## config.mk

```make
export PLATFORM = ihp-sg13g2
export DESIGN_NAME = pool_stream
export DESIGN_NICKNAME = d
export VERILOG_FILES = /design/src/rtl/cnn_pkg.sv /design/src/rtl/pool_lane.sv /design/src/rtl/pool_stream.sv
export SDC_FILE = /design/constraint.sdc
export NUM_CORES = 1
export LEC_CHECK = 0
export ABC_AREA = 0
export BUFFER_PORTS_ARGS = -buffer_cell sg13g2_buf_2
export CAP_MARGIN = 40
export CORE_MARGIN = 30
export CORE_UTILIZATION = 65
export CTS_BUF_LIST = sg13g2_buf_16
export DETAILED_ROUTE_END_ITERATION = 7
export PLACE_DENSITY_LB_ADDON = 0.2
export SETUP_SLACK_MARGIN = 0.4
export SLEW_MARGIN = 20
export SYNTH_ARGS = -nofsm -noshare
export SYNTH_HDL_FRONTEND = slang
export SYNTH_SLANG_ARGS = --single-unit
```

## constraint.sdc

```tcl
create_clock -name clk -period 5.2 [get_ports clk]
set_clock_uncertainty 0.05 [all_clocks]
set_input_delay 0.52 -clock clk [delete_from_list [all_inputs] [get_ports clk]]
set_output_delay 0.52 -clock clk [all_outputs]
set_load 0.1 [all_outputs]
```

## src/rtl/cnn_pkg.sv

```systemverilog
// Shared CNN datapath types and helpers: pooling mode/state enums and the
// signed saturation helper used by the conv, accumulate and pool stages.
package cnn_pkg;

  typedef enum logic {
    POOL_MAX = 1'b0,
    POOL_AVG = 1'b1
  } pool_mode_e;

  typedef enum logic [1:0] {
    IDLE  = 2'd0,
    ACCUM = 2'd1,
    HOLD  = 2'd2
  } pool_state_e;

  // Clamp a wide signed value into the signed range of a narrower field.
  function automatic logic signed [63:0] sat_signed(input logic signed [63:0] value,
                                                    input int width);
    logic signed [63:0] max_v;
    logic signed [63:0] min_v;
    max_v = (64'sd1 <<< (width - 1)) - 64'sd1;
    min_v = -(64'sd1 <<< (width - 1));
    if (value > max_v) begin
      return max_v;
    end else if (value < min_v) begin
      return min_v;
    end else begin
      return value;
    end
  endfunction

endpackage

```

## src/rtl/pool_lane.sv

```systemverilog
// One pooling lane: accumulator (running max or running sum) plus the
// registered pooled result. Optional relu clamp under POOL_FUSED_RELU_EN.
module pool_lane
  import cnn_pkg::*;
#(
  parameter int DATA_W   = 16,
  parameter int WIN_LOG2 = 2
) (
  input  logic              clk,
  input  logic              rst,
  input  logic              i_load,
  input  logic              i_update,
  input  logic              i_finalize,
  input  logic              i_mode,
  input  logic [DATA_W-1:0] i_data,
  output logic [DATA_W-1:0] o_result
);

  localparam int ACC_W = DATA_W + WIN_LOG2 + 1;

  pool_mode_e              w_mode;
  logic signed [ACC_W-1:0] r_acc;
  logic signed [ACC_W-1:0] w_d_ext;
  logic signed [ACC_W-1:0] w_sum;
  logic signed [ACC_W-1:0] w_max;
  logic signed [ACC_W-1:0] w_acc_next;
  logic signed [ACC_W-1:0] w_shifted;
  logic signed [63:0]      w_shift_wide;
  logic signed [DATA_W-1:0] w_pooled;
  logic signed [DATA_W-1:0] w_result;
  logic [DATA_W-1:0]        r_result;

  assign w_mode  = pool_mode_e'(i_mode);
  assign w_d_ext = {{(ACC_W - DATA_W){i_data[DATA_W-1]}}, i_data};
  assign w_sum   = r_acc + w_d_ext;
  assign w_max   = (w_d_ext > r_acc) ? w_d_ext : r_acc;

  always_comb begin
    w_acc_next = r_acc;
    if (i_load) begin
      w_acc_next = w_d_ext;
    end else if (i_update) begin
      w_acc_next = (w_mode == POOL_AVG) ? w_sum : w_max;
    end
  end

  assign w_shifted    = w_acc_next >>> WIN_LOG2;
  assign w_shift_wide = {{(64 - ACC_W){w_shifted[ACC_W-1]}}, w_shifted};

  // A load that also finalizes is a single-element window: pass the sample through unshifted.
  always_comb begin
    if (i_load) begin
      w_pooled = $signed(i_data);
    end else if (w_mode == POOL_AVG) begin
      w_pooled = DATA_W'(sat_signed(w_shift_wide, DATA_W));
    end else begin
      w_pooled = w_acc_next[DATA_W-1:0];
    end
  end

`ifdef POOL_FUSED_RELU_EN
  assign w_result = w_pooled[DATA_W-1] ? '0 : w_pooled;
`else
  assign w_result = w_pooled;
`endif

  always_ff @(posedge clk) begin
    if (rst) begin
      r_acc    <= '0;
      r_result <= '0;
    end else begin
      r_acc <= w_acc_next;
      if (i_finalize) begin
        r_result <= w_result;
      end
    end
  end

  assign o_result = r_result;

endmodule

```

## src/rtl/pool_stream.sv

```systemverilog
// Streaming multi-lane max/avg pooling over s_first..s_last framed windows.
// Optional fused relu on the output when POOL_FUSED_RELU_EN is defined.
module pool_stream
  import cnn_pkg::*;
#(
  parameter int CHANNELS = 6,
  parameter int DATA_W   = 16,
  parameter int WIN_LOG2 = 2
) (
  input  logic                       clk,
  input  logic                       rst,
  input  logic                       cfg_mode,
  input  logic                       s_valid,
  output logic                       s_ready,
  input  logic                       s_first,
  input  logic                       s_last,
  input  logic [CHANNELS*DATA_W-1:0] s_data,
  output logic                       m_valid,
  input  logic                       m_ready,
  output logic [CHANNELS*DATA_W-1:0] m_data,
  output logic                       err_frame
);

  localparam int              CNT_W   = WIN_LOG2 + 2;
  localparam logic [CNT_W-1:0] CNT_WIN = CNT_W'(2 ** WIN_LOG2);
  localparam logic [CNT_W-1:0] CNT_SAT = CNT_W'(2 ** WIN_LOG2 + 1);

  pool_state_e      r_state;
  pool_mode_e       r_mode;
  logic [CNT_W-1:0] r_cnt;
  logic [CNT_W-1:0] w_cnt_inc;
  logic             r_m_valid;
  logic             r_err;
  logic             w_accept;
  logic             w_load;
  logic             w_update;
  logic             w_finalize;
  logic             w_lane_mode;

  // In HOLD the input only advances when the held result leaves in the same cycle.
  assign s_ready   = (r_state != HOLD) || m_ready;
  assign w_accept  = s_valid && s_ready;
  assign w_cnt_inc = (r_cnt == CNT_SAT) ? r_cnt : r_cnt + 1'b1;

  always_comb begin
    w_load      = 1'b0;
    w_update    = 1'b0;
    w_finalize  = 1'b0;
    w_lane_mode = r_mode;
    if (w_accept) begin
      if (s_first) begin
        w_load      = 1'b1;
        w_lane_mode = cfg_mode;
        w_finalize  = s_last;
      end else if (r_state == ACCUM) begin
        w_update   = 1'b1;
        w_finalize = s_last;
      end
    end
  end

  always_ff @(posedge clk) begin
    if (rst) begin
      r_state   <= IDLE;
      r_mode    <= POOL_MAX;
      r_cnt     <= '0;
      r_m_valid <= 1'b0;
      r_err     <= 1'b0;
    end else begin
      r_err <= 1'b0;
      unique case (r_state)
        IDLE, HOLD: begin
          if ((r_state == IDLE) || m_ready) begin
            r_m_valid <= 1'b0;
            r_state   <= IDLE;
            if (w_accept) begin
              if (s_first) begin
                r_mode    <= pool_mode_e'(cfg_mode);
                r_cnt     <= CNT_W'(1);
                r_state   <= s_last ? HOLD : ACCUM;
                r_m_valid <= s_last;
              end else begin
                r_err <= 1'b1;
              end
            end
          end
        end
        ACCUM: begin
          if (w_accept) begin
            if (s_first) begin
              r_err  <= 1'b1;
              r_mode <= pool_mode_e'(cfg_mode);
              r_cnt  <= CNT_W'(1);
              if (s_last) begin
                r_state   <= HOLD;
                r_m_valid <= 1'b1;
              end
            end else begin
              r_cnt <= w_cnt_inc;
              if (s_last) begin
                r_state   <= HOLD;
                r_m_valid <= 1'b1;
                if ((r_mode == POOL_AVG) && (w_cnt_inc != CNT_WIN)) begin
                  r_err <= 1'b1;
                end
              end
            end
          end
        end
        default: begin
          r_state   <= IDLE;
          r_m_valid <= 1'b0;
        end
      endcase
    end
  end

  assign m_valid   = r_m_valid;
  assign err_frame = r_err;

  generate
    for (genvar gi = 0; gi < CHANNELS; gi++) begin : g_lane
      pool_lane #(
        .DATA_W  (DATA_W),
        .WIN_LOG2(WIN_LOG2)
      ) u_lane (
        .clk       (clk),
        .rst       (rst),
        .i_load    (w_load),
        .i_update  (w_update),
        .i_finalize(w_finalize),
        .i_mode    (w_lane_mode),
        .i_data    (s_data[gi*DATA_W +: DATA_W]),
        .o_result  (m_data[gi*DATA_W +: DATA_W])
      );
    end
  endgenerate

endmodule

```

==> flow_metrics.py, run 1 <==
metrics = {
    "run_status": {
        "outcome": "finished, final reports clean",
    },
    "clock_tree": {
        "clock_sinks": 218,
        "cts_tree": "built",
        "cts_buffer_depth": 3,
        "cts_buffers": 33,
        "cts_root_buffer": "buf_16",
        "cts_setup_buffers": 0,
        "clk_pin_slew_ns": 0.02,
        "cts_hold_buf": 0,
        "htreeDepth": 2,
        "ctsResizeCount": 0,
        "clock_latency_ns": 0.27,
    },
    "timing": {
        "fin_crit_ns": 3.51,
        "finalSetupTns_ns": 0,
        "fmax_mhz": 285,
        "rsz0062_at_grt": "false",
        "drv_fanout": 0,
        "timing.slew.headroom": 0.697,
        "hold_viol_final": 0,
        "worst_pin_slew_ns": 0.760,
        "slew_violations": 0,
        "setup_viol": 0,
        "fin_crit_sh": 0.674,
        "whs_ns": 0.236,
    },
    "critical_path": {
        "crit_start": "s_data[65]",
        "rrSetupSlack_ns": 1.89,
        "cp_max_fo": 8,
        "max_stage_delay_ns": 0.52,
        "cp.depth": 14,
        "cp_cell_sequence": "buf_2 > buf_1 > a22oi_1 > nor4_2 > nor4_1 > nor4_2 > a221oi_1 > o21ai_1 > o21ai_1 > nand3_1 > nand4_1 > buf_1 > a221oi_1 > nor3_1",
        "worst-r2r-cell-count": 12,
        "crit_end": "g_lane[4].u_lane.o_result[3]$_SDFFE_PP0P_",
        "cp-start-kind": "input port",
        "reg2reg_from": "r_state[0]$_SDFFE_PP0P_",
        "cpMaxStageDelayCell": "nand4_1",
        "cp.required_ns": 5.29,
        "arrival_ns": 3.60,
        "r2r-end": "g_lane[4].u_lane.o_result[3]$_SDFFE_PP0P_",
        "path_buf_inv": 3,
        "worst_path_dominant_cell_family": "simple AND/OR/NAND/NOR gates",
        "endpoint_kind": "flop",
        "crit_type": "input port to flop",
    },
    "finish": {
        "final_nets": 4463,
        "layout_common_cells": "511 x o21ai_1, 398 x buf_1, 381 x nor2_1, 344 x a21oi_1, 315 x nand2_1",
        "design_area_mm2": 0.0503,
        "layout_commonest_cell": "o21ai_1",
        "area_growth_pct": 4.19,
        "nFillCells": 4064,
        "layout-drive-gt1-share": 0.0656,
        "insertedDiodeCount": 0,
    },
    "yosys": {
        "syn_inst": 4082,
        "syn_area_mm2": 0.0482,
        "synth.yosys.seq_area_share": 0.221,
        "synthFlopType": "dfrbpq_1",
        "syn_avg_cell_area_um2": 11.8,
        "ys.warnings.count": 1,
        "synth_cell_types": 40,
        "synth-seq-cells": 218,
    },
    "power": {
        "peakVddDrop_mv": 2.92,
        "power.leakage_uw": 1.59,
        "p_per_area_mw_per_mm2": 107,
    },
    "die": {
        "n_tap_cell": 0,
        "fp.dieH_um": 332,
        "io_pins": 202,
        "dieArea_mm2": 0.110,
        "row_count": 71,
        "start_util": 0.661,
        "core_area_mm2": 0.0729,
        "die_x_um": 332,
    },
    "detailed_routing": {
        "routed_wl_mm": 134,
        "metal3WireLength_mm": 59.8,
        "vias": 31400,
        "drc": 0,
        "first_pass_iters": 5,
        "postRouteAntennaNets": 0,
        "wl_metal4_mm": 14.5,
        "drt_iter0_markers": 2885,
        "vias_per_cell": 7.21,
        "routedLengthmetal2_mm": 58.6,
        "routedWlPerCell_um": 30.7,
    },
    "run": {
        "cap_violations": 0,
    },
    "placement": {
        "placed_area_mm2": 0.0487,
        "port_buffers": 201,
        "routabilityCongestion": 0.556,
        "dpl.hpwl_mm": 107,
    },
    "grt": {
        "grt_overflow_total": 0,
        "antenna_found_initial": 0,
        "grt_pass1_vias": 28800,
        "grt_pass1_wl_mm": 200,
        "grt_max_degree": 9,
        "gr-usage-all-layers": 0.150,
    },
    "hold_path": {
        "hp-class": "flop to flop",
        "hp-start": "g_lane[4].u_lane.o_result[15]$_SDFFE_PP0P_",
    },
}
==> flip-flops by register name, summed over array words and instances, names as in the netlist <==
register / flops
err_frame: 1
r_cnt: 4
r_state: 2
g_lane.u_lane.o_result: 96
g_lane.u_lane.r_acc: 114
r_mode: 1
==> worst register-to-register path, stage delays in order, from the launching register on <==
cell and delay (ns):
dfrbpq_1 0.18, buf_1 0.16, nand2b_1 0.13, nor3_1 0.51, nand2_1 0.47, buf_1 0.30
nor3_1 0.16, a21oi_1 0.09, o21ai_1 0.08, nand4_1 0.55, buf_1 0.27, a221oi_1 0.17
nor3_1 0.06
==> synthesized netlist by cell type, types with 4 or more instances <==
cell | count | area [um2]
nand3b_1 | 32 | 406
nand2_2 | 4 | 43.5
nand2b_1 | 109 | 989
and4_1 | 23 | 334
nor2_2 | 6 | 65.3
and2_1 | 151 | 1370
a21oi_2 | 7 | 102
a21o_1 | 134 | 1700
inv_2 | 4 | 29.0
xor2_1 | 39 | 566
nand3_1 | 163 | 1480
nor2_1 | 381 | 2770
inv_1 | 166 | 904
mux2_1 | 32 | 581
a22oi_1 | 111 | 1200
buf_2 | 201 | 1820
and3_2 | 6 | 76.2
buf_8 | 38 | 896
nor3_2 | 12 | 196
buf_1 | 247 | 1790
or4_1 | 22 | 319
dfrbpq_1 | 218 | 10700
nor2b_1 | 64 | 581
a21oi_1 | 344 | 3120
nor4_2 | 10 | 218
a221oi_1 | 198 | 2870
buf_4 | 86 | 1250
and3_1 | 32 | 406
nor4_1 | 55 | 599
xnor2_1 | 75 | 1090
nand4_1 | 71 | 773
nor3_1 | 136 | 1230
or3_1 | 23 | 292
or2_1 | 52 | 472
o21ai_1 | 511 | 4640
nand2_1 | 315 | 2290
==> final cells by class <==
| type | instances | area [um2] | area share |
|---|---|---|---|
| Inverter | 171 | 943 | 0.0188 |
| Sequential cell | 218 | 10700 | 0.213 |
| Multi-Input combinational cell | 3119 | 30800 | 0.613 |
| Tie cell | 218 | 1580 | 0.0315 |
| Clock buffer | 34 | 1540 | 0.0307 |
| Timing Repair Buffer | 599 | 4710 | 0.0938 |
==> metal layers <==
layer / global-route usage / vias up / part of all wire
Metal5: 0.00116 / - / 0.0063
Metal4: 0.0155 / 84 / 0.11
Metal3: 0.242 / 2136 / 0.45
Metal2: 0.355 / 14400 / 0.44
Metal1: - / 14800 / -
==> cells by family (layout without fill, tap and decap cells) <==
group / count (synthesis) / after routing / share of synthesized area
other: 1 / 218 / 0.000150
flip-flops: 218 / 218 / 0.221
AO/OA/AOI/OAI: 1305 / 1305 / 0.283
AND/OR/NAND/NOR: 1668 / 1668 / 0.309
buffers and inverters: 744 / 804 / 0.140
XOR/XNOR: 114 / 114 / 0.0343
multiplexers: 32 / 32 / 0.0120
==> power breakdown <==
part | switching [uW] | internal, uW
Combinational | 978 | 429
Sequential | 67.1 | 2390
Clock | 537 | 951
==> metrics by stage <==
stage / total power, uW / std cells / worst slack, ns / util
6_report: 5360 / 4359 / 1.69 / 0.689
5_1_grt: 5530 / 4359 / 1.55 / 0.689
4_1_cts: 5310 / 4359 / 1.88 / 0.689
3_5_place_dp: 3830 / 4325 / 1.58 / 0.668
3_3_place_gp: 3820 / 4325 / 1.66 / 0.668
2_1_floorplan: 3570 / 4299 / 2.77 / -
==> worst min path at each step <==
stage | to | slack (ns) | depth (start not counted)
after floorplan | r_cnt[3]$_SDFFE_PP0P_ | 0.23 | 2
after global placement | g_lane[4].u_lane.o_result[15]$_SDFFE_PP0P_ | 0.22 | 2
after detailed placement | g_lane[4].u_lane.o_result[15]$_SDFFE_PP0P_ | 0.23 | 2
after CTS | g_lane[4].u_lane.o_result[15]$_SDFFE_PP0P_ | 0.23 | 2
after global routing | g_lane[0].u_lane.o_result[15]$_SDFFE_PP0P_ | 0.26 | 2
final | g_lane[4].u_lane.o_result[15]$_SDFFE_PP0P_ | 0.24 | 2
No activity file was read; power rests on OpenSTA's default activity.
==> run 2: changes to the inputs <==
Settings changed: CORE_UTILIZATION 65 to 64.
Clock period 5.2 ns to 3.66 ns, I/O delays scaled along.
==> flow_metrics.py, run 2 (synthesis results as in run 1) <==
metrics = {
    "run_status": {
        "outcome": "finished, final reports clean",
    },
    "clock_tree": {
        "clock_latency_ns": 0.27,
        "cts_root_buffer": "buf_16",
        "cts_buffers": 33,
        "cts_hold_buf": 0,
        "ctsResizeCount": 0,
        "cts_setup_buffers": 0,
        "cts_tree": "built",
        "clk_pin_slew_ns": 0.02,
        "clock_sinks": 218,
        "htreeDepth": 2,
        "cts_buffer_depth": 3,
    },
    "timing": {
        "hold_viol_final": 0,
        "drv_fanout": 0,
        "worst_pin_slew_ns": 0.614,
        "fin_crit_ns": 2.99,
        "setup_viol": 0,
        "fmax_mhz": 335,
        "rsz0062_at_grt": "false",
        "timing.slew.headroom": 0.755,
        "slew_violations": 0,
        "fin_crit_sh": 0.816,
        "setup_slack_ns": 0.673,
        "finalSetupTns_ns": 0,
        "whs_ns": 0.238,
    },
    "grt": {
        "antenna_found_initial": 0,
        "grt_pass1_wl_mm": 200,
        "grt_overflow_total": 0,
        "gr-usage-all-layers": 0.150,
        "grt_max_degree": 9,
        "grt_pass1_vias": 28600,
    },
    "finish": {
        "largest_register_ffs": 114,
        "top_register": "g_lane.u_lane.r_acc",
        "layout_commonest_cell": "o21ai_1",
        "layout-drive-gt1-share": 0.0666,
        "layout_common_cells": "511 x o21ai_1, 402 x buf_1, 381 x nor2_1, 344 x a21oi_1, 315 x nand2_1",
        "area_growth_pct": 4.37,
        "insertedDiodeCount": 0,
        "final_nets": 4472,
    },
    "die": {
        "start_util": 0.647,
        "dieArea_mm2": 0.112,
        "n_tap_cell": 0,
        "fp.dieH_um": 335,
        "die_x_um": 335,
        "io_pins": 202,
        "row_count": 72,
        "core_area_mm2": 0.0746,
    },
    "detailed_routing": {
        "drt_iter0_markers": 2934,
        "vias": 31400,
        "first_pass_iters": 5,
        "drc": 0,
        "routedWlPerCell_um": 30.8,
        "routed_wl_mm": 135,
        "vias_per_cell": 7.20,
        "postRouteAntennaNets": 0,
    },
    "critical_path": {
        "cp_cell_sequence": "buf_2 > buf_1 > a22oi_1 > nor4_2 > nor4_1 > nor4_2 > a221oi_1 > o21ai_1 > buf_1 > o21ai_1 > nand3_1 > nand4_1 > buf_1 > buf_1 > a221oi_1 > nor4_1",
        "crit_start": "s_data[65]",
        "worst-r2r-cell-count": 13,
        "cp_max_fo": 8,
        "r2r-end": "g_lane[2].u_lane.o_result[7]$_SDFFE_PP0P_",
        "rrSetupSlack_ns": 0.68,
        "arrival_ns": 3.07,
        "crit_type": "input port to flop",
        "cp.required_ns": 3.74,
        "max_stage_delay_ns": 0.42,
        "cpMaxStageDelayCell": "a221oi_1",
        "crit_end": "g_lane[4].u_lane.o_result[11]$_SDFFE_PP0P_",
        "endpoint_kind": "flop",
        "cp-start-kind": "input port",
        "cpMostUsedCell": "buf_1",
        "reg2reg_from": "r_state[0]$_SDFFE_PP0P_",
    },
    "placement": {
        "port_buffers": 201,
        "dpl.hpwl_mm": 108,
        "dp_slack_ns": 0.507,
        "routabilityCongestion": 0.589,
    },
    "hold_path": {
        "hp-class": "flop to flop",
    },
    "run": {
        "cap_violations": 0,
    },
    "power": {
        "p_per_area_mw_per_mm2": 152,
        "power.leakage_uw": 1.72,
        "peakVddDrop_mv": 8.31,
    },
}
[run 2: changes by cell type in the layout (fill, tap and decap cells not counted)]
cell and delta:
buf_4 +2, buf_1 +4, buf_2 +3
[run 2: layout make-up]
cell class / instances / area, um2
multi-input cells: 3119 / 30800
fillers: 4034 / 24300
flip-flops and latches: 218 / 10700
repair buffers: 608 / 4800
tie cells: 218 / 1580
clock buffers: 34 / 1540
inverters: 171 / 943
[run 2: worst min-delay path by stage]
| stage | end | startpoint | cells past startpoint |
|---|---|---|---|
| 2_1_floorplan | r_cnt[3]$_SDFFE_PP0P_ | r_cnt[3]$_SDFFE_PP0P_ | 2 |
| 3_3_place_gp | g_lane[3].u_lane.o_result[7]$_SDFFE_PP0P_ | g_lane[3].u_lane.o_result[7]$_SDFFE_PP0P_ | 2 |
| 3_5_place_dp | g_lane[3].u_lane.o_result[10]$_SDFFE_PP0P_ | g_lane[3].u_lane.o_result[10]$_SDFFE_PP0P_ | 2 |
| 4_1_cts | g_lane[3].u_lane.o_result[2]$_SDFFE_PP0P_ | s_data[50] | 3 |
| 5_1_grt | g_lane[3].u_lane.o_result[2]$_SDFFE_PP0P_ | s_data[50] | 3 |
| 6_report | g_lane[2].u_lane.o_result[15]$_SDFFE_PP0P_ | g_lane[2].u_lane.o_result[15]$_SDFFE_PP0P_ | 2 |
[run 2: metrics by stage]
stage / std cells / util / area, um2 / total power, uW
after floorplan: 4299 / - / 49800 / 5070
after global placement: 4334 / 0.654 / 48800 / 5430
after detailed placement: 4334 / 0.654 / 48800 / 5460
after CTS: 4368 / 0.675 / 50300 / 7580
after global routing: 4368 / 0.675 / 50300 / 7890
final: 4368 / 0.675 / 50300 / 7650
[run 2: layer usage]
layer	wire length (um)	GRT usage	vias up	share of wire
Metal3	59700	0.238	2082	0.44
Metal5	588	0.000334	-	0.0044
Metal1	-	-	14800	-
Metal4	14500	0.0129	78	0.11
Metal2	59800	0.362	14500	0.44
[run 2: critical path: cells and delay by family]
family	cells	cell delay, ns
buffers and inverters	5	0.73
AO/OA/AOI/OAI	5	0.96
AND/OR/NAND/NOR	6	1.01
[run 2: power by group]
part / switching, uW / internal, uW / total [uW]
logic: 1390 / 613 / 2010
clock network: 791 / 1350 / 2140
registers: 95.0 / 3400 / 3490
==> run 3: changes to the inputs <==
Settings changed: ABC_AREA 0 to 1, CORE_UTILIZATION 64 to 63.
Clock period 3.66 ns to 2.85 ns, I/O delays scaled along.
==> flow_metrics.py, run 3 <==
metrics = {
    "finish": {
        "layout_commonest_cell": "buf_1",
        "final_core_util": 0.859,
        "top_register": "g_lane.u_lane.r_acc",
        "layout-drive-gt1-share": 0.237,
        "final_nets": 4898,
        "insertedDiodeCount": 0,
        "area_growth_pct": 34.4,
        "largest_register_ffs": 114,
        "layout_common_cells": "834 x buf_1, 563 x nand2_1, 419 x buf_2, 370 x nand2_2, 340 x inv_1",
    },
    "timing": {
        "fin_crit_sh": 1.22,
        "whs_ns": 0.166,
        "setup_viol": 96,
        "drv_fanout": 0,
        "setup_slack_ns": -0.613,
        "slew_violations": 0,
        "fmax_mhz": 289,
        "fin_crit_ns": 3.46,
        "timing.slew.headroom": 0.818,
        "rsz0062_at_grt": "true",
        "hold_viol_final": 0,
        "finalSetupTns_ns": -22.63,
        "worst_pin_slew_ns": 0.457,
    },
    "yosys": {
        "ys.warnings.count": 1,
        "synthFlopType": "dfrbpq_1",
        "synth_top_area_share": 0.273,
        "syn_inst": 3504,
        "syn_avg_cell_area_um2": 11.1,
        "synthTopCellsByCount": "801 x nand2_1, 398 x a21oi_1, 352 x inv_1",
        "synth.yosys.seq_area_share": 0.273,
        "synth-seq-cells": 218,
        "synth_cell_types": 36,
        "synthTopCellsByArea": "dfrbpq_1 27%, nand2_1 15%, a21oi_1 9.2%",
        "synth.most_common_cell": "nand2_1",
        "syn_area_mm2": 0.0391,
        "synth_area_leader_cell": "dfrbpq_1",
    },
    "critical_path": {
        "endpoint_kind": "flop",
        "rrSetupSlack_ns": -0.61,
        "cp-start-kind": "flop",
        "cpMaxStageDelayCell": "dfrbpq_2",
        "reg2reg_from": "g_lane[5].u_lane.r_acc[2]$_SDFF_PP0_",
        "crit_type": "flop to flop",
        "cp_max_fo": 4,
        "cpMostUsedCell": "buf_2",
        "worst-r2r-cell-count": 38,
        "r2r-end": "g_lane[5].u_lane.o_result[3]$_SDFFE_PP0P_",
        "arrival_ns": 3.55,
        "crit_start": "g_lane[5].u_lane.r_acc[2]$_SDFF_PP0_",
        "cp.required_ns": 2.94,
        "max_stage_delay_ns": 0.22,
    },
    "detailed_routing": {
        "postRouteAntennaNets": 0,
        "drc": 0,
        "metal3WireLength_mm": 49.6,
        "first_pass_iters": 6,
        "vias": 32000,
        "vias_per_cell": 6.67,
        "routed_wl_mm": 141,
        "routedLengthmetal2_mm": 59.5,
        "drt_iter0_markers": 3973,
        "wl_metal4_mm": 31.9,
        "routedWlPerCell_um": 29.5,
    },
    "hold_path": {
        "min_path_cells": 2,
        "hp-class": "input port to flop",
        "hold_path_end": "g_lane[0].u_lane.o_result[13]$_SDFFE_PP0P_",
        "hp-start": "rst",
    },
    "clock_tree": {
        "htreeDepth": 2,
        "cts_buffers": 33,
        "clock_latency_ns": 0.26,
        "cts_hold_buf": 0,
        "cts_buffer_depth": 3,
        "cts_root_buffer": "buf_16",
        "cts_tree": "built",
        "clock_sinks": 218,
        "clk_pin_slew_ns": 0.03,
    },
    "power": {
        "peakVddDrop_mv": 6.53,
        "p_per_area_mw_per_mm2": 194,
        "power.leakage_uw": 1.01,
        "p_total_uw": 10200,
    },
    "grt": {
        "grt_overflow_total": 0,
        "grt_max_degree": 9,
        "antenna_found_initial": 0,
        "gr-usage-all-layers": 0.161,
        "grt_pass1_vias": 26900,
        "grt_pass1_wl_mm": 183,
    },
    "placement": {
        "port_buffers": 201,
        "routabilityCongestion": 0.533,
        "dp_slack_ns": -0.128,
        "dpl.hpwl_mm": 79.1,
    },
    "die": {
        "core_area_mm2": 0.0611,
        "start_util": 0.639,
        "die_x_um": 309,
        "n_tap_cell": 0,
        "io_pins": 202,
        "fp.dieH_um": 309,
        "row_count": 65,
        "dieArea_mm2": 0.0955,
    },
    "run_status": {
        "violations": "setup timing",
        "outcome": "finished with violations",
    },
    "run": {
        "cap_violations": 0,
    },
}
run 3: cell types whose count changed after synthesis, moves of 99 or more:
cell      change
inv_1       +186
nand2_1     +486
nor2_1      -138
buf_2       -176
nand2_2     +128
o21ai_1     -176
a221oi_1    -193
a21o_1       -99
run 3: worst max-delay path by stage:
stage	to	slack (ns)
after floorplan	g_lane[3].u_lane.o_result[13]$_SDFFE_PP0P_	0.36
after global placement	g_lane[1].u_lane.o_result[10]$_SDFFE_PP0P_	-0.02
after detailed placement	g_lane[5].u_lane.o_result[10]$_SDFFE_PP0P_	-0.13
after CTS	g_lane[5].u_lane.o_result[0]$_SDFFE_PP0P_	0.19
after global routing	g_lane[5].u_lane.o_result[3]$_SDFFE_PP0P_	-0.66
final	g_lane[5].u_lane.o_result[3]$_SDFFE_PP0P_	-0.61
run 3: stage by stage:
stage	std cells	area [um2]
6_report	4794	52500
2_1_floorplan	3721	40800
5_1_grt	4794	52500
4_1_cts	4613	49100
3_3_place_gp	3936	41900
3_5_place_dp	3936	41900
run 3: cells by family (layout without fill, tap and decap cells):
kind of cell,after synthesis,in the layout,synth area share
buffers and inverters,651,1724,0.130
AOI/OAI and AO/OA,836,836,0.205
and+or+nand+nor,1744,1744,0.371
xor gates and xnor gates,54,54,0.0201
DFF,218,218,0.273
other,1,218,0.000186
run 3: routing by layer:
metal	part of all wire	vias up	global-route usage
Metal4	0.23	158	0.0435
Metal3	0.35	3994	0.209
Metal1	-	13800	-
Metal2	0.42	14100	0.417
Metal5	0.0037	-	0
run 3: what timing repair did:
action | in CTS | in global routing
setup endpoints to repair | 119 | 207
pin swaps | 96 | 174
gates cloned | 0 | 0
resized for setup | 224 | 478
setup buffers | 643 | 181
run 3: final cells by class:
cell class / instances / area [um2]
Clock buffer: 34 / 1540
Fill cell: 2036 / 8600
Inverter: 359 / 2030
Multi-Input combinational cell: 2634 / 24800
Sequential cell: 218 / 10700
Tie cell: 218 / 1580
Timing Repair Buffer: 1331 / 11900
run 3: power breakdown:
part / internal [uW] / total, uW / switching, uW
Sequential: 4350 / 4450 / 98.6
Combinational: 1080 / 2970 / 1880
Clock: 1740 / 2760 / 1030
run 3: worst max-delay path, delay by kind of cell, from the launching register on:
kind / cells / cell delay, ns
AOI/OAI and AO/OA: 3 / 0.28
buffers and inverters: 24 / 1.83
DFF: 1 / 0.22
xor gates and xnor gates: 1 / 0.18
and+or+nand+nor: 10 / 0.75
